--- config.mk ---
export PLATFORM = asap7
export DESIGN_NAME = mem_port_arbiter_flat
export DESIGN_NICKNAME = d
export VERILOG_FILES = /design/src/rtl/mem_port_arbiter_pkg.sv /design/src/rtl/mem_port_arbiter_if.sv /design/src/rtl/mem_port_arbiter.sv /design/src/flat_wrapper.sv
export SDC_FILE = /design/constraint.sdc
export NUM_CORES = 1
export LEC_CHECK = 0
export ABC_AREA = 1
export ABC_CLOCK_PERIOD_IN_PS = 380
export BUFFER_PORTS_ARGS = -buffer_cell BUFx2_ASAP7_75t_R
export CAP_MARGIN = 20
export CORE_UTILIZATION = 47
export CORNER = WC
export CTS_CLUSTER_SIZE = 30
export DETAILED_ROUTE_END_ITERATION = 12
export GPL_ROUTABILITY_DRIVEN = 0
export MAX_ROUTING_LAYER = M5
export PLACE_DENSITY = 0.78
export SYNTH_ARGS = -nofsm -noshare
export SYNTH_HDL_FRONTEND = slang
export SYNTH_SLANG_ARGS = --single-unit
export TNS_END_PERCENT = 100
--- constraint.sdc ---
# times in ps, capacitances in fF
create_clock -name clk -period 380 [get_ports clk]
set_clock_uncertainty 5 [all_clocks]
set_input_delay 0 -clock clk [delete_from_list [all_inputs] [get_ports clk]]
set_output_delay 0 -clock clk [all_outputs]
set_load 1 [all_outputs]
--- src/rtl/mem_port_arbiter_pkg.sv ---
// Shared definitions for the fetch/memory-stage port arbiter: FSM state
// encoding and the second-word address step direction.
package mem_port_arbiter_pkg;

  typedef enum logic [1:0] {
    ST_IDLE   = 2'd0,
    ST_SECOND = 2'd1,
    ST_RESP   = 2'd2
  } state_t;

  localparam logic STEP_INC = 1'b0;
  localparam logic STEP_DEC = 1'b1;

  localparam int DW_DEF = 16;
  localparam int AW_DEF = 16;

endpackage

--- src/rtl/mem_port_arbiter_if.sv ---
// Bundle of fetch, memory-stage and memory-array signals around the arbiter.
// Handshake: dm_req is held with stable operands until dm_done pulses; fetch is
// granted in the cycle if_stall is low and its data returns on if_valid next cycle.
interface mem_port_arbiter_if #(
  parameter int DW = 16,
  parameter int AW = 16
);
  logic            if_req;
  logic [AW-1:0]   if_addr;
  logic            if_valid;
  logic [DW-1:0]   if_rdata;
  logic            if_stall;

  logic            dm_req;
  logic            dm_we;
  logic            dm_dbl;
  logic            dm_dir;
  logic [AW-1:0]   dm_addr;
  logic [2*DW-1:0] dm_wdata;
  logic            dm_done;
  logic [2*DW-1:0] dm_rdata;
  logic            dm_busy;

  logic            mem_en;
  logic            mem_we;
  logic [AW-1:0]   mem_addr;
  logic [DW-1:0]   mem_wdata;
  logic [DW-1:0]   mem_rdata;

  // Arbiter side
  modport slave (
    input  if_req, if_addr, dm_req, dm_we, dm_dbl, dm_dir, dm_addr, dm_wdata, mem_rdata,
    output if_valid, if_rdata, if_stall, dm_done, dm_rdata, dm_busy,
           mem_en, mem_we, mem_addr, mem_wdata
  );

  // Pipeline and memory-array side
  modport master (
    output if_req, if_addr, dm_req, dm_we, dm_dbl, dm_dir, dm_addr, dm_wdata, mem_rdata,
    input  if_valid, if_rdata, if_stall, dm_done, dm_rdata, dm_busy,
           mem_en, mem_we, mem_addr, mem_wdata
  );
endinterface

--- src/rtl/mem_port_arbiter.sv ---
// Shares one synchronous-read memory port between fetch and the memory stage.
// Data accesses win; double-word accesses take two back-to-back cycles.
module mem_port_arbiter
  import mem_port_arbiter_pkg::*;
#(
  parameter int DW = DW_DEF,
  parameter int AW = AW_DEF
) (
  input  logic                clk,
  input  logic                reset,
  mem_port_arbiter_if.slave   bus,
  output state_t              dbg_state_o
);

  function automatic logic [AW-1:0] step_addr(input logic [AW-1:0] a, input logic dir);
    logic [AW-1:0] one;
    one = {{(AW-1){1'b0}}, 1'b1};
    return (dir == STEP_DEC) ? (a - one) : (a + one);
  endfunction

  state_t        state_q;
  logic          if_valid_q;
  logic [DW-1:0] word0_q;
  logic          we_q;
  logic          dbl_q;
  logic [AW-1:0] addr2_q;
  logic [DW-1:0] wdata1_q;

  logic          grant;

  // Reset gates every combinational issue so an aborted access writes nothing more.
  always_comb begin
    grant = bus.if_req && !reset &&
            (((state_q == ST_IDLE) && !bus.dm_req) || (state_q == ST_RESP));
  end

  always_comb begin
    bus.mem_en    = 1'b0;
    bus.mem_we    = 1'b0;
    bus.mem_addr  = '0;
    bus.mem_wdata = '0;
    if (!reset) begin
      if ((state_q == ST_IDLE) && bus.dm_req) begin
        bus.mem_en    = 1'b1;
        bus.mem_we    = bus.dm_we;
        bus.mem_addr  = bus.dm_addr;
        bus.mem_wdata = bus.dm_wdata[DW-1:0];
      end else if (state_q == ST_SECOND) begin
        bus.mem_en    = 1'b1;
        bus.mem_we    = we_q;
        bus.mem_addr  = addr2_q;
        bus.mem_wdata = wdata1_q;
      end else if (grant) begin
        bus.mem_en   = 1'b1;
        bus.mem_addr = bus.if_addr;
      end
    end
  end

  always_comb begin
    bus.dm_rdata = '0;
    if ((state_q == ST_RESP) && !we_q) begin
      bus.dm_rdata = dbl_q ? {bus.mem_rdata, word0_q} : {{DW{1'b0}}, bus.mem_rdata};
    end
  end

  assign bus.if_stall   = bus.if_req & ~grant;
  assign bus.if_valid   = if_valid_q;
  assign bus.if_rdata   = if_valid_q ? bus.mem_rdata : '0;
  assign bus.dm_done    = (state_q == ST_RESP) && !reset;
  assign bus.dm_busy    = (state_q != ST_IDLE);
  assign dbg_state_o    = state_q;

  // Operands for word 1 are latched at issue so the second cycle does not depend on the requester.
  always_ff @(posedge clk) begin
    if (reset) begin
      state_q    <= ST_IDLE;
      if_valid_q <= 1'b0;
      word0_q    <= '0;
      we_q       <= 1'b0;
      dbl_q      <= 1'b0;
      addr2_q    <= '0;
      wdata1_q   <= '0;
    end else begin
      if_valid_q <= grant;
      case (state_q)
        ST_IDLE: begin
          if (bus.dm_req) begin
            we_q     <= bus.dm_we;
            dbl_q    <= bus.dm_dbl;
            addr2_q  <= step_addr(bus.dm_addr, bus.dm_dir);
            wdata1_q <= bus.dm_wdata[2*DW-1:DW];
            word0_q  <= '0;
            state_q  <= bus.dm_dbl ? ST_SECOND : ST_RESP;
          end
        end
        ST_SECOND: begin
          if (!we_q) word0_q <= bus.mem_rdata;
          state_q <= ST_RESP;
        end
        ST_RESP:  state_q <= ST_IDLE;
        default:  state_q <= ST_IDLE;
      endcase
    end
  end

endmodule

--- src/flat_wrapper.sv ---
// flat-port wrapper written by rule: the top's interface ports become plain ports
module mem_port_arbiter_flat import mem_port_arbiter_pkg::*;
#(
  parameter int DW = DW_DEF,
  parameter int AW = AW_DEF
)
  (clk, reset, dbg_state_o, bus_if_req, bus_if_addr, bus_dm_req, bus_dm_we, bus_dm_dbl, bus_dm_dir, bus_dm_addr, bus_dm_wdata, bus_mem_rdata, bus_if_valid, bus_if_rdata, bus_if_stall, bus_dm_done, bus_dm_rdata, bus_dm_busy, bus_mem_en, bus_mem_we, bus_mem_addr, bus_mem_wdata);
  mem_port_arbiter_if #(.DW(DW), .AW(AW)) bus_i ();
  input  logic clk;
  input  logic reset;
  output state_t dbg_state_o;
  input wire logic [$bits(bus_i.if_req)-1:0] bus_if_req;
  input wire logic [$bits(bus_i.if_addr)-1:0] bus_if_addr;
  input wire logic [$bits(bus_i.dm_req)-1:0] bus_dm_req;
  input wire logic [$bits(bus_i.dm_we)-1:0] bus_dm_we;
  input wire logic [$bits(bus_i.dm_dbl)-1:0] bus_dm_dbl;
  input wire logic [$bits(bus_i.dm_dir)-1:0] bus_dm_dir;
  input wire logic [$bits(bus_i.dm_addr)-1:0] bus_dm_addr;
  input wire logic [$bits(bus_i.dm_wdata)-1:0] bus_dm_wdata;
  input wire logic [$bits(bus_i.mem_rdata)-1:0] bus_mem_rdata;
  output wire logic [$bits(bus_i.if_valid)-1:0] bus_if_valid;
  output wire logic [$bits(bus_i.if_rdata)-1:0] bus_if_rdata;
  output wire logic [$bits(bus_i.if_stall)-1:0] bus_if_stall;
  output wire logic [$bits(bus_i.dm_done)-1:0] bus_dm_done;
  output wire logic [$bits(bus_i.dm_rdata)-1:0] bus_dm_rdata;
  output wire logic [$bits(bus_i.dm_busy)-1:0] bus_dm_busy;
  output wire logic [$bits(bus_i.mem_en)-1:0] bus_mem_en;
  output wire logic [$bits(bus_i.mem_we)-1:0] bus_mem_we;
  output wire logic [$bits(bus_i.mem_addr)-1:0] bus_mem_addr;
  output wire logic [$bits(bus_i.mem_wdata)-1:0] bus_mem_wdata;
  assign bus_i.if_req = bus_if_req;
  assign bus_i.if_addr = bus_if_addr;
  assign bus_i.dm_req = bus_dm_req;
  assign bus_i.dm_we = bus_dm_we;
  assign bus_i.dm_dbl = bus_dm_dbl;
  assign bus_i.dm_dir = bus_dm_dir;
  assign bus_i.dm_addr = bus_dm_addr;
  assign bus_i.dm_wdata = bus_dm_wdata;
  assign bus_i.mem_rdata = bus_mem_rdata;
  assign bus_if_valid = bus_i.if_valid;
  assign bus_if_rdata = bus_i.if_rdata;
  assign bus_if_stall = bus_i.if_stall;
  assign bus_dm_done = bus_i.dm_done;
  assign bus_dm_rdata = bus_i.dm_rdata;
  assign bus_dm_busy = bus_i.dm_busy;
  assign bus_mem_en = bus_i.mem_en;
  assign bus_mem_we = bus_i.mem_we;
  assign bus_mem_addr = bus_i.mem_addr;
  assign bus_mem_wdata = bus_i.mem_wdata;
  mem_port_arbiter #(.DW(DW), .AW(AW)) u_core (.clk(clk), .reset(reset), .bus(bus_i), .dbg_state_o(dbg_state_o));
endmodule
Yosys cells after proc, flatten, opt, wreduce, memory -nomap -nowiden
Index checks and enable logic that the tools add are counted.
{"block": "word_totals", "wordCells": 54, "reg_bits": 53, "inputBits": 87, "output_inout_bits": 88}
{"block": "classes", "n_addsub": 2, "mux": 24, "reduce_logical": 15, "n_eq_ne": 4, "n_bitwise": 2}
{"cell": "16-bit 2-to-1 mux", "count": 11}
{"cell": "32-bit 2-to-1 mux", "count": 2}
{"cell": "16-bit case mux with 2 select lines", "count": 1}
{"cell": "16-bit by 1-bit adder with 16-bit output, second input constant", "count": 1}
{"cell": "16-bit by 1-bit subtractor with 16-bit output, second input constant", "count": 1}
{"cell": "1-bit 2-to-1 mux", "count": 7}
{"cell": "1-bit logical AND", "count": 6}
{"cell": "2-bit 2-to-1 mux", "count": 2}
{"cell": "2-bit != test, second input constant", "count": 2}
{"cell": "2-bit case mux with 2 select lines", "count": 1}
{"cell": "2-bit nonzero test", "count": 2}
{"cell": "1-bit logical NOT", "count": 3}
{"cell": "3-bit AND reduction", "count": 1}
{"cell": "2-bit by 1-bit equality test with 1-bit output, second input constant", "count": 1}
{"cell": "2-bit equality test, second input constant", "count": 1}
{"cell": "2-bit logical NOT", "count": 1}
{"cell": "2-bit AND reduction", "count": 1}
{"cell": "1-bit AND", "count": 1}
{"cell": "1-bit logical OR", "count": 1}
{"cell": "1-bit inverter", "count": 1}

Longest topological paths before layout
Gate-level depths: netlist of the first run.
{"block": "depth", "word_depth": 8, "ltp_mapped": 10, "mapped_depth_nobuf": 9}

Worst setup path after synthesis of the first run
OpenSTA, ideal clock, no wires.
{"block": "synth_path", "path_kind": "flip-flop to flip-flop", "start": "register u_core.state_q[1] (netlist: u_core.dbg_state_o[1])", "end": "register u_core.word0_q[10]", "synth_period_minus_slack_ps": 393.2, "required_ps": 346.9, "setup_time_ps": 28.1, "n_path_buf": 2, "arrival_ps": 360.1, "path_stages_with_launch": 8, "path_slack_ps": -13.2, "cell_sequence": "DFFHQNx1 > BUFx6f > NAND2x2 > NOR2x2 > NOR2x1 > BUFx3 > AO22x1 > AND2x2"}
{"block": "synth_via", "elab_chain_cells": 3, "word_cells_on_any_way": 7, "cone_classes": "eq/ne (3); mux (1); reduce/logical (3)"}
{"element": "from (decl)", "line_no": "mem_port_arbiter.sv:21", "source": "state_t state_q;"}
{"element": "from (signal assigned)", "line_no": "mem_port_arbiter.sv:94", "source": "state_q <= bus.dm_dbl ? ST_SECOND : ST_RESP;"}
{"element": "2-bit by 1-bit equality test with 1-bit output or 2-bit logical NOT (tied branches)", "line_no": "mem_port_arbiter.sv:86", "source": "case (state_q)"}
{"element": "2-bit != test (no source line) or 2-bit nonzero test (tied branches)"}
{"element": "3-bit AND reduction (no source line)"}
{"element": "to (signal assigned)", "line_no": "mem_port_arbiter.sv:98", "source": "if (!we_q) word0_q <= bus.mem_rdata;"}
{"element": "to (decl)", "line_no": "mem_port_arbiter.sv:23", "source": "logic [DW-1:0] word0_q;"}
Several ways; a longest one is shown, not always the timed one.
A chain may end at the register's enable or synchronous reset.

Worst setup path after layout of the first run
{"block": "layout_path", "start": "register u_core.state_q[1] (netlist: u_core.dbg_state_o[1])", "end": "output port bus_mem_addr[13]"}
{"block": "layout_via", "elab_chain_cells": 8, "word_cells_on_any_way": 11, "cone_classes": "eq/ne (2); mux (4); reduce/logical (5)"}
{"element": "2-bit logical NOT", "line_no": "mem_port_arbiter.sv:34, mem_port_arbiter.sv:43"}
{"element": "1-bit logical AND", "line_no": "mem_port_arbiter.sv:34", "source": "(((state_q == ST_IDLE) && !bus.dm_req) || (state_q == ST_RESP));"}
{"element": "1-bit logical OR", "line_no": "mem_port_arbiter.sv:34"}
{"element": "1-bit logical AND", "line_no": "mem_port_arbiter.sv:33", "source": "grant = bus.if_req && !reset &&"}
{"element": "16-bit 2-to-1 mux", "line_no": "mem_port_arbiter.sv:53", "source": "end else if (grant) begin"}
{"element": "16-bit 2-to-1 mux", "line_no": "mem_port_arbiter.sv:48", "source": "end else if (state_q == ST_SECOND) begin"}
{"element": "16-bit 2-to-1 mux *", "line_no": "mem_port_arbiter.sv:43", "source": "if ((state_q == ST_IDLE) && bus.dm_req) begin"}
{"element": "16-bit 2-to-1 mux *", "line_no": "mem_port_arbiter.sv:42", "source": "if (!reset) begin"}
{"element": "to (decl)", "line_no": "flat_wrapper.sv:29", "source": "output wire logic [$bits(bus_i.mem_addr)-1:0] bus_mem_addr;"}
Mark *: on every way between the ends. The rest lies on a longest branch, timed or not.

==> results.sh, run 1 <==
export IMPL_syn_to_final_growth_pct=47.55
export IMPL_grt_pass1_vias=5904
export IMPL_period_needed_ps=457.4
export IMPL_crit_start="u_core.dbg_state_o[1]"
export IMPL_worstReg2RegEnd="u_core.word0_q[12]"
export IMPL_post_synth_fa_ha_maj_area_fraction_pct=0.3225
export IMPL_grtUsageTotal_pct=15.00
export IMPL_core_rowCount=42
export IMPL_timing_hold_ws_ps=2.044
export IMPL_slew_headroom_pct=46.13
export IMPL_drv_slew=0
export IMPL_synth_warning_count=1
export IMPL_critical_path_arrival_ps=452
export IMPL_static_leakage_nw=1407
export IMPL_placed_cells=797
export IMPL_cp_num_cells=8
export IMPL_grt_setup_unrepaired="yes"
export IMPL_drt_initial_drc_count=101
export IMPL_power_per_cell_area_nw_per_um2=4216
export IMPL_synthXorXnorAreaFrac_pct=6.289
export IMPL_timing_critical_path_max_delay_family="buffers and inverters"
export IMPL_cp_start_kind="register"
export IMPL_cp_slowest_cell="DFFHQNx1_ASAP7_75t_R"
export IMPL_drt_pre_antenna_iters=4
export IMPL_clock_tree_htree_level_count=2
export IMPL_die_y_um=13.60
export IMPL_failing_checks="setup timing"
export IMPL_critPathMostFrequentCell="BUFx6f_ASAP7_75t_R"
export IMPL_fill_cells=594
export IMPL_final_critical_path_setup_slack_ps=-77.42
export IMPL_ff2ff_path_depth=8
export IMPL_max_cap_violations=0
export IMPL_crit_fanout=6
export IMPL_die_w_um=13.60
export IMPL_synth_net_count=646
export IMPL_clk_latency_ps=84
export IMPL_synth_area_per_cell_sq_um=0.1134
export IMPL_net_count_of_the_finished_layout=937
export IMPL_final_antenna_net_count=0
export IMPL_ys_async_rst_share_pct=0
export IMPL_design_core_area_sq_um=131.0
export IMPL_place_area_sq_um=77.07
export IMPL_maxUsedRoutingLayer="M5"
export IMPL_path_category_of_the_worst_min_delay_check="input port to register"
export IMPL_final_cell_count_no_fill=934
export IMPL_timing_reg2reg_setup_slack_ps=-23
export IMPL_report_power_total_mw=0.3938
export IMPL_clock_pin_slew_worst_setup_and_hold_paths_ps=43
export IMPL_wirelength_m2_um=599
export IMPL_grt_pass1_wl_um=2763
export IMPL_worstSetupEndpointType="primary output"
export IMPL_critical_path_buf_inv_count=4
export IMPL_cts_root_to_sink_buffers=2
export IMPL_worst_slew_pin_transition_ps=172.4
export IMPL_wl_m3_um=948
export IMPL_detailroute_via_count=6188
export IMPL_run_status="finished with violations"
export IMPL_slowest_delay_ps=109
export IMPL_wl_um=1837
export IMPL_cts_buffers_inserted=5
export IMPL_antenna_cells_inserted=0
export IMPL_synth_comb_area_leader="compound AO/OA/AOI/OAI gates"
export IMPL_ioPinCount=175
export IMPL_yosys_cell_types_count=31
export IMPL_dieArea_sq_um=185.1
export IMPL_mappedNetlistArea_sq_um=63.29
export IMPL_detail_route_vias_per_cell=6.625
export IMPL_final_period_utilization_pct=120.4
export IMPL_final_hold_viol_count=0
export IMPL_crit_reg2reg_launch="u_core.dbg_state_o[0]"
export IMPL_postLayoutCellArea_sq_um=93.38
export IMPL_initial_utilization_pct=48.30
export IMPL_layout_cell_share_with_drive_strength_beyond_1_pct=62.82
export IMPL_yosys_register_bits=53
export IMPL_synthSimpleGateAreaFrac_pct=25.29
export IMPL_report_final_setup_viol=83
export IMPL_m4_wirelength_um=186
export IMPL_ys_flop_type="DFFHQNx1_ASAP7_75t_R"
export IMPL_maximum_number_of_pins_on_one_net_before_global_route_repair=44
export IMPL_worstSetupPathType="register to primary output"
export IMPL_io_buffers=174
export IMPL_tritoncts="done"
export IMPL_clock_fmax_mhz=2186
export IMPL_dp_hpwl_um=1250
export IMPL_timing_critical_path_cells="BUFx6f, INVx4, OA21x2, AND3x4, BUFx6f, AO21x1, AND2x2, BUFx3"
export IMPL_maximum_vdd_ir_drop_mv=1.654
export IMPL_required_time_reported_for_the_critical_path_endpoint_ps=375
export IMPL_clk_root_buffer_cell="BUFx4_ASAP7_75t_R"
export IMPL_post_route_setup_tns_ps=-3843
export IMPL_grt_total_ovfl=0
export IMPL_cts_sinks=53
export IMPL_synth_compound_area_share_pct=32.94
export IMPL_drt_wirelength_per_cell_um=1.967
export IMPL_cp_endpoint="bus_mem_addr[13]"
export IMPL_synth_sequential_area_ratio_pct=24.42
export IMPL_post_synth_inst_count=558
export IMPL_drc=0
[state kept, by name (all words and copies together) (netlist names)]
signal,count
u_core.we_q,1
u_core.wdata1_q,16
u_core.addr2_q,16
u_core.word0_q,16
u_core.dbl_q,1
u_core.bus.if_valid,1
u_core.dbg_state_o,2
[tightest hold or removal path, delay by kind of cell]
family / cells / cell delay (ps)
AOI/OAI and AO/OA: 3 / 43
buffers and inverters: 1 / 28
and+or+nand+nor: 2 / 46
[where the power goes]
| group | internal (mW) | switching [mW] | total [mW] |
|---|---|---|---|
| Combinational | 0.0971 | 0.0830 | 0.181 |
| Sequential | 0.142 | 0.00416 | 0.146 |
| Clock | 0.0254 | 0.0412 | 0.0666 |
[synth_stat cells, drive strengths merged, types with 3 or more instances]
library cell | instances | area [sq um]
NAND2 | 21 | 2.129
AO22 | 16 | 2.100
AND3 | 22 | 1.925
OAI22 | 3 | 0.4374
XNOR2 | 18 | 3.018
DFFHQN | 53 | 15.45
INV | 73 | 3.295
NAND3 | 4 | 0.6415
AND2 | 84 | 7.465
AO32 | 26 | 3.033
AO21 | 41 | 3.601
NOR2 | 37 | 3.587
OA21 | 63 | 6.430
OAI21 | 14 | 1.633
AOI21 | 29 | 3.383
XOR2 | 6 | 0.9623
BUF | 42 | 3.499
[cells by family after synthesis]
| group | Yosys count |
|---|---|
| xor+xnor | 24 |
| fa+ha+maj | 1 |
| buf+inv | 115 |
| compound gates | 194 |
| flops | 53 |
| simple gates | 171 |
[layout make-up]
class	instances	area (sq um)	share of cell area [%]
multi-input cells	391	42.81	45.84
repair buffers	325	28.47	30.49
flip-flops and latches	53	15.47	16.57
inverters	73	3.412	3.653
well taps	84	2.449	2.623
clock buffers	7	0.6998	0.7494
clock inverters	1	0.07290	0.07806
[through the flow]
stage | setup WS, ps | util (%)
finish | -77.42 | 71.26
global route | -85.94 | 71.26
CTS | -76.69 | 68.36
detailed placement | -10.67 | 58.81
global placement | 1.113 | 58.81
floorplan | -0.1779 | -
[layout by cell type, fill, tap and decap left out, types with 5 or more instances in the layout]
cell type / count
BUFx12f_ASAP7_75t_R: 6
AOI21x1_ASAP7_75t_R: 29
BUFx4_ASAP7_75t_R: 5
INVx2_ASAP7_75t_R: 7
INVx1_ASAP7_75t_R: 64
NOR2x1_ASAP7_75t_R: 28
XNOR2x2_ASAP7_75t_R: 9
OAI21x1_ASAP7_75t_R: 14
NAND2x1_ASAP7_75t_R: 12
AO22x1_ASAP7_75t_R: 13
DFFHQNx1_ASAP7_75t_R: 52
BUFx3_ASAP7_75t_R: 60
BUFx6f_ASAP7_75t_R: 35
XOR2x2_ASAP7_75t_R: 6
NOR2x2_ASAP7_75t_R: 10
BUFx4f_ASAP7_75t_R: 6
OA21x2_ASAP7_75t_R: 63
AO32x1_ASAP7_75t_R: 26
BUFx2_ASAP7_75t_R: 220
NAND2x2_ASAP7_75t_R: 9
AO21x1_ASAP7_75t_R: 40
XNOR2x1_ASAP7_75t_R: 9
AND3x1_ASAP7_75t_R: 20
AND2x2_ASAP7_75t_R: 66
AND2x4_ASAP7_75t_R: 18
[worst min-delay path by stage]
| stage | to | startpoint | depth (start not counted) | slack [ps] |
|---|---|---|---|---|
| 6_report | u_core.addr2_q[14] | bus_dm_addr[12] | 6 | 2 |
| 5_1_grt | u_core.addr2_q[12] | bus_dm_addr[12] | 5 | 4 |
| 3_3_place_gp | u_core.dbg_state_o[0] | bus_dm_dbl | 2 | 33 |
| 2_1_floorplan | u_core.dbg_state_o[0] | bus_dm_dbl | 1 | 2 |
| 3_5_place_dp | u_core.dbg_state_o[0] | bus_dm_dbl | 2 | 32 |
| 4_1_cts | u_core.dbg_state_o[1] | bus_dm_req | 4 | 0.1 |
[routing by layer]
layer,vias to the layer above,global-route usage (%)
M7,-,-
M6,0,-
M5,0,3.904
M4,120,2.219
M3,431,25.31
M2,3218,24.09
M1,2419,-
[repair_timing]
action	CTS	global route
resized for setup	111	79
pin swaps	22	26
setup buffers	13	9
hold buffers	98	3
hold endpoints to repair	44	3
gates cloned	8	2
setup endpoints to repair	83	113
No activity file was read; power rests on OpenSTA's default activity.
==> run 2: changes to the inputs <==
--- a/config.mk
+++ b/config.mk
@@ -6,16 +6,16 @@
 export NUM_CORES = 1
 export LEC_CHECK = 0
 export ABC_AREA = 1
-export ABC_CLOCK_PERIOD_IN_PS = 380
+export ABC_CLOCK_PERIOD_IN_PS = 505
 export BUFFER_PORTS_ARGS = -buffer_cell BUFx2_ASAP7_75t_R
 export CAP_MARGIN = 20
-export CORE_UTILIZATION = 47
+export CORE_UTILIZATION = 52
 export CORNER = WC
 export CTS_CLUSTER_SIZE = 30
 export DETAILED_ROUTE_END_ITERATION = 12
 export GPL_ROUTABILITY_DRIVEN = 0
 export MAX_ROUTING_LAYER = M5
-export PLACE_DENSITY = 0.78
+export PLACE_DENSITY = 0.82
 export SYNTH_ARGS = -nofsm -noshare
 export SYNTH_HDL_FRONTEND = slang
 export SYNTH_SLANG_ARGS = --single-unit
==> constraint.sdc (replaced) <==
# times in ps, capacitances in fF
create_clock -name clk -period 505 [get_ports clk]
set_clock_uncertainty 5 [all_clocks]
set_input_delay 0 -clock clk [delete_from_list [all_inputs] [get_ports clk]]
set_output_delay 0 -clock clk [all_outputs]
set_load 1 [all_outputs]
==> run 2 against run 1 <==
  * The flow now finishes without violations
  * First-iteration DRC count is 17% lower
  * Wire length is 12% lower
  * Cell area is 8.7% lower
  * Largest power group unchanged
  * Highest routed layer unchanged
==> results.sh, run 2 (same netlist as run 1, synthesis figures left out) <==
export IMPL_worstSetupPathType="register to primary output"
export IMPL_clk_root_buffer_cell="BUFx4_ASAP7_75t_R"
export IMPL_grt_total_ovfl=0
export IMPL_detailroute_via_count=5882
export IMPL_critical_path_arrival_ps=478
export IMPL_wirelength_m2_um=522
export IMPL_cts_buffers_inserted=5
export IMPL_worstSetupEndpointType="primary output"
export IMPL_run_status="finished clean"
export IMPL_crit_fanout=30
export IMPL_path_category_of_the_worst_min_delay_check="input port to register"
export IMPL_tritoncts="done"
export IMPL_layout_cell_share_with_drive_strength_beyond_1_pct=59.98
export IMPL_static_leakage_nw=1137
export IMPL_cp_start_kind="register"
export IMPL_drt_wirelength_per_cell_um=1.803
export IMPL_grt_pass1_vias=5717
export IMPL_m4_wirelength_um=172
export IMPL_final_critical_path_setup_slack_ps=21.60
export IMPL_maximum_number_of_pins_on_one_net_before_global_route_repair=75
export IMPL_drt_pre_antenna_iters=4
export IMPL_drt_initial_drc_count=84
export IMPL_final_period_utilization_pct=95.72
export IMPL_antenna_cells_inserted=0
export IMPL_wl_m3_um=814
export IMPL_fill_cells=595
export IMPL_dp_hpwl_um=1189
export IMPL_worst_slew_pin_transition_ps=261.7
export IMPL_power_per_cell_area_nw_per_um2=3449
export IMPL_initial_utilization_pct=53.46
export IMPL_postLayoutCellArea_sq_um=85.23
export IMPL_layout_cells_most_common="BUFx2_ASAP7_75t_R"
export IMPL_grtUsageTotal_pct=14.82
export IMPL_max_cap_violations=0
export IMPL_cp_slowest_cell="DFFHQNx1_ASAP7_75t_R"
export IMPL_cts_sinks=53
export IMPL_report_final_setup_viol=0
export IMPL_io_buffers=174
export IMPL_dieArea_sq_um=169.8
export IMPL_grt_setup_unrepaired="no"
export IMPL_slew_headroom_pct=18.22
export IMPL_cts_root_to_sink_buffers=2
export IMPL_die_y_um=13.03
export IMPL_syn_to_final_growth_pct=34.67
export IMPL_drc=0
export IMPL_clock_pin_slew_worst_setup_and_hold_paths_ps=49
export IMPL_required_time_reported_for_the_critical_path_endpoint_ps=500
export IMPL_wl_um=1617
export IMPL_design_core_area_sq_um=118.4
export IMPL_most_frequent_cells_in_the_layout="BUFx2_ASAP7_75t_R (286), AND2x2_ASAP7_75t_R (82), INVx1_ASAP7_75t_R (64)"
export IMPL_placement_setup_worst_slack_ps=54.41
export IMPL_final_hold_viol_count=0
export IMPL_clock_fmax_mhz=2069
export IMPL_timing_critical_path_cells="NAND2x2, NOR2x1, BUFx10, AO32x1, AO21x1, AND2x2, BUFx2"
export IMPL_slowest_delay_ps=112
export IMPL_post_route_setup_tns_ps=0
export IMPL_die_w_um=13.03
export IMPL_core_rowCount=40
export IMPL_timing_hold_ws_ps=2.002
export IMPL_detail_route_vias_per_cell=6.557
export IMPL_final_antenna_net_count=0
export IMPL_grt_pass1_wl_um=2565
export IMPL_clock_tree_htree_level_count=2
export IMPL_ioPinCount=175
export IMPL_period_needed_ps=483.4
export IMPL_net_count_of_the_finished_layout=904
export IMPL_clk_latency_ps=87
export IMPL_maximum_vdd_ir_drop_mv=2.139
export IMPL_drv_slew=0
export IMPL_place_area_sq_um=75.87
export IMPL_layout_top_registers="u_core.addr2_q: 16 flops, u_core.wdata1_q: 16 flops, u_core.word0_q: 16 flops"
## run 2: changes by cell type in the layout (fill, tap and decap cells not counted), moves of 3 or more
| cell | before | now |
|---|---|---|
| NAND2x2_ASAP7_75t_R | 9 | 5 |
| BUFx3_ASAP7_75t_R | 60 | 3 |
| AO22x1_ASAP7_75t_R | 13 | 16 |
| BUFx2_ASAP7_75t_R | 220 | 286 |
| BUFx6f_ASAP7_75t_R | 35 | 1 |
| AO22x2_ASAP7_75t_R | 3 | 0 |
| BUFx12f_ASAP7_75t_R | 6 | 0 |
| NOR2x1_ASAP7_75t_R | 28 | 31 |
| AND2x2_ASAP7_75t_R | 66 | 82 |
| BUFx4f_ASAP7_75t_R | 6 | 0 |
| AND2x4_ASAP7_75t_R | 18 | 2 |
| NAND2x1_ASAP7_75t_R | 12 | 16 |
| NOR2x2_ASAP7_75t_R | 10 | 6 |
## run 2: report_power, final
group	leakage [nW]	internal, mW	switching [mW]	total, mW
Clock	21.8	0.0320	0.0346	0.0666
Sequential	145	0.106	0.00372	0.110
Combinational	970	0.0604	0.0557	0.117
Total	1140	0.199	0.0940	0.294
## run 2: repair_timing
action,in CTS,in global routing
hold endpoints to repair,46,0
resized for setup,0,4
cloned,0,1
setup endpoints to repair,12,12
setup buffers,1,1
hold buffers,105,0
## run 2: path summary, 6_finish.rpt
path | start | end | slack, ps | depth (start not counted)
max | u_core.dbg_state_o[1] | bus_mem_addr[4] | 22 | 7
min | bus_dm_addr[7] | u_core.addr2_q[7] | 2 | 4
max reg2reg | u_core.dbg_state_o[1] | u_core.word0_q[10] | 40 | 6
min reg2reg | u_core.addr2_q[1] | u_core.addr2_q[1] | 74 | 1
## run 2: worst max-delay path: cells and delay by family (launching register included)
family	cells	cell delay [ps]
flip-flops	1	112
AND/OR/NAND/NOR	3	98
AO/OA/AOI/OAI	2	91
buffers and inverters	2	84
## run 2: metrics by stage
step | cells | power, mW | utilization [%]
floorplan | 558 | 0.1936 | -
global placement | 781 | 0.2163 | 64.09
detailed placement | 781 | 0.2177 | 64.09
CTS | 895 | 0.2931 | 71.77
global route | 897 | 0.3037 | 72.00
finish | 897 | 0.2939 | 72.00
## run 2: cell type report
cell class,count,area (sq um),area share (%)
multi-input cells,390,41.06,48.17
well taps,80,2.333,2.737
inverters,73,3.324,3.900
repair buffers,293,21.68,25.44
flip-flops and latches,53,15.47,18.15
clock inverters,2,0.4228,0.4961
clock buffers,6,0.9477,1.112
## run 2: layer usage
layer | track usage (%) | vias up | part of all wire [%]
M6 | - | 0 | 0
M4 | 2.500 | 119 | 11
M7 | - | - | 0
M1 | - | 2354 | -
M5 | 4.278 | 0 | 6.7
M2 | 23.56 | 3019 | 32
M3 | 24.83 | 390 | 50
==> run 3: changes to the inputs <==
--- a/config.mk
+++ b/config.mk
@@ -11,6 +11,7 @@
 export CAP_MARGIN = 20
 export CORE_UTILIZATION = 52
 export CORNER = WC
+export CTS_BUF_LIST = BUFx4_ASAP7_75t_R BUFx8_ASAP7_75t_R BUFx16f_ASAP7_75t_R
 export CTS_CLUSTER_SIZE = 30
 export DETAILED_ROUTE_END_ITERATION = 12
 export GPL_ROUTABILITY_DRIVEN = 0
==> run 3 against run 2 <==
  * Final cell count did not move
  * First-iteration DRC count rose by 4.8%
  * Critical endpoint unchanged
  * Worst setup slack got worse by 1.6 ps
  * Highest routed layer unchanged
  * Sequential share of layout area barely moved
  * Non-clock buffer count did not move
==> results.sh, run 3 (same netlist as run 1, synthesis figures left out) <==
export IMPL_design_core_area_sq_um=118.4
export IMPL_report_final_setup_viol=0
export IMPL_cts_buffers_inserted=5
export IMPL_grt_total_ovfl=0
export IMPL_maximum_vdd_ir_drop_mv=2.133
export IMPL_clk_latency_ps=88
export IMPL_max_cap_violations=0
export IMPL_cts_sinks=53
export IMPL_grt_pass1_vias=5737
export IMPL_initial_utilization_pct=53.46
export IMPL_drv_slew=0
export IMPL_fill_cells=597
export IMPL_layout_cells_most_common="BUFx2_ASAP7_75t_R"
export IMPL_post_route_setup_tns_ps=0
export IMPL_detail_route_vias_per_cell=6.536
export IMPL_final_critical_path_setup_slack_ps=19.97
export IMPL_critical_path_arrival_ps=480
export IMPL_path_category_of_the_worst_min_delay_check="input port to register"
export IMPL_final_antenna_net_count=0
export IMPL_final_hold_viol_count=0
export IMPL_drt_wirelength_per_cell_um=1.804
export IMPL_dieArea_sq_um=169.8
export IMPL_maximum_number_of_pins_on_one_net_before_global_route_repair=75
export IMPL_required_time_reported_for_the_critical_path_endpoint_ps=500
export IMPL_period_needed_ps=485.0
export IMPL_drc=0
export IMPL_drt_pre_antenna_iters=4
export IMPL_static_leakage_nw=1135
export IMPL_slew_headroom_pct=18.43
export IMPL_cell_internal_pwr_mw=0.1938
export IMPL_tritoncts="done"
export IMPL_net_count_of_the_finished_layout=904
export IMPL_worst_slew_pin_transition_ps=261.0
export IMPL_core_rowCount=40
export IMPL_die_w_um=13.03
export IMPL_timing_critical_path_cells="INVx1, BUFx2, AO32x1, AO21x1, AND2x2, BUFx2"
export IMPL_worstSetupEndpointType="primary output"
export IMPL_cp_slowest_cell="DFFHQNx1_ASAP7_75t_R"
export IMPL_grt_setup_unrepaired="no"
export IMPL_sequentialPowerShare_pct=38.2
export IMPL_grtUsageTotal_pct=14.88
export IMPL_clock_tree_htree_level_count=2
export IMPL_p_sw_share_pct=32.56
export IMPL_layout_top_registers="u_core.addr2_q: 16 flops, u_core.wdata1_q: 16 flops, u_core.word0_q: 16 flops"
export IMPL_timing_critical_path_max_delay_family="buffers and inverters"
export IMPL_final_core_utilization_pct=71.91
export IMPL_power_share_of_the_combinational_group_pct=40.5
export IMPL_placement_setup_worst_slack_ps=54.41
export IMPL_cts_root_to_sink_buffers=2
export IMPL_clock_fmax_mhz=2062
export IMPL_wl_um=1618
export IMPL_critical_path_buf_inv_count=3
export IMPL_crit_fanout=28
export IMPL_detailroute_via_count=5863
export IMPL_run_status="finished clean"
export IMPL_io_buffers=174
export IMPL_grt_pass1_wl_um=2575
export IMPL_drt_initial_drc_count=88
export IMPL_dp_hpwl_um=1189
export IMPL_final_period_utilization_pct=96.05
export IMPL_most_frequent_cells_in_the_layout="BUFx2_ASAP7_75t_R (285), AND2x2_ASAP7_75t_R (82), INVx1_ASAP7_75t_R (64)"
export IMPL_syn_to_final_growth_pct=34.51
export IMPL_power_clock_fraction_pct=21.3
export IMPL_slowest_delay_ps=106
export IMPL_antenna_cells_inserted=0
export IMPL_critPathMostFrequentCell="BUFx2_ASAP7_75t_R"
export IMPL_net_switching_power_mw=0.09409
export IMPL_ioPinCount=175
export IMPL_clock_pin_slew_worst_setup_and_hold_paths_ps=47
export IMPL_clk_root_buffer_cell="BUFx4_ASAP7_75t_R"
export IMPL_layout_cell_share_with_drive_strength_beyond_1_pct=59.98
export IMPL_power_per_cell_area_nw_per_um2=3395
export IMPL_die_y_um=13.03
export IMPL_cp_start_kind="register"
export IMPL_worstSetupPathType="register to primary output"
-- run 3: cell count changes in the layout (fill, tap and decap cells not counted) --
cell,previous run,this run
BUFx24_ASAP7_75t_R,1,0
BUFx2_ASAP7_75t_R,286,285
BUFx3_ASAP7_75t_R,3,4
BUFx16f_ASAP7_75t_R,0,1
-- run 3: stage by stage --
step | std cells | power (mW) | area (sq um) | hold WS [ps]
floorplan | 558 | 0.1936 | 63.29 | 1.955
global placement | 781 | 0.2163 | 75.87 | 37.29
detailed placement | 781 | 0.2177 | 75.87 | 37.78
CTS | 895 | 0.2881 | 84.86 | 2.569
global route | 897 | 0.2988 | 85.13 | 2.777
finish | 897 | 0.2890 | 85.13 | 0.8542
-- run 3: tightest hold or removal path, stage by stage --
cell and delay, ps:
BUFx2_ASAP7_75t_R 31, XNOR2x1_ASAP7_75t_R 36, XNOR2x1_ASAP7_75t_R 17, OA21x2_ASAP7_75t_R 36
-- run 3: timing repair --
item,4_1_cts,5_1_grt
setup endpoints to repair,12,12
gates cloned,0,1
resized for setup,0,4
hold buffers,105,0
hold endpoints to repair,46,0
setup buffers,1,1
-- run 3: final timing paths --
check,startpoint,endpoint,slack [ps],depth (start not counted)
setup / recovery,u_core.dbg_state_o[0],bus_mem_addr[4],20,6
hold reg to reg,u_core.addr2_q[1],u_core.addr2_q[1],75,1
hold / removal,bus_dm_addr[7],u_core.addr2_q[7],0.9,4
setup reg to reg,u_core.dbg_state_o[1],u_core.word0_q[10],38,6
-- run 3: routing by layer --
metal  up-vias  wire length (um)  track usage (%)
M1        2354                 -                -
M2        2993               518            23.80
M3         397               811            24.90
M4         119               179            2.405
M5           0               108            4.278
M6           0                 0                -
M7           -                 0                -
-- run 3: power by group through the flow --
stage	clock, mW	sequential [mW]	combinational, mW
6_report	0.0616	0.110	0.117
4_1_cts	0.0619	0.110	0.116
3_5_place_dp	0	0.115	0.103
3_3_place_gp	0	0.114	0.102
2_1_floorplan	0	0.113	0.0803
5_1_grt	0.0651	0.111	0.123
-- run 3: final cells by class --
class                      instances  area, sq um  share of cell area [%]
tap                               80        2.333                   2.740
multi-input combinational        390        41.06                   48.23
inverter                          73        3.324                   3.905
clock buffer                       6       0.8311                  0.9762
timing repair buffer             293        21.70                   25.48
clock inverter                     2       0.4228                  0.4967
sequential                        53        15.47                   18.17
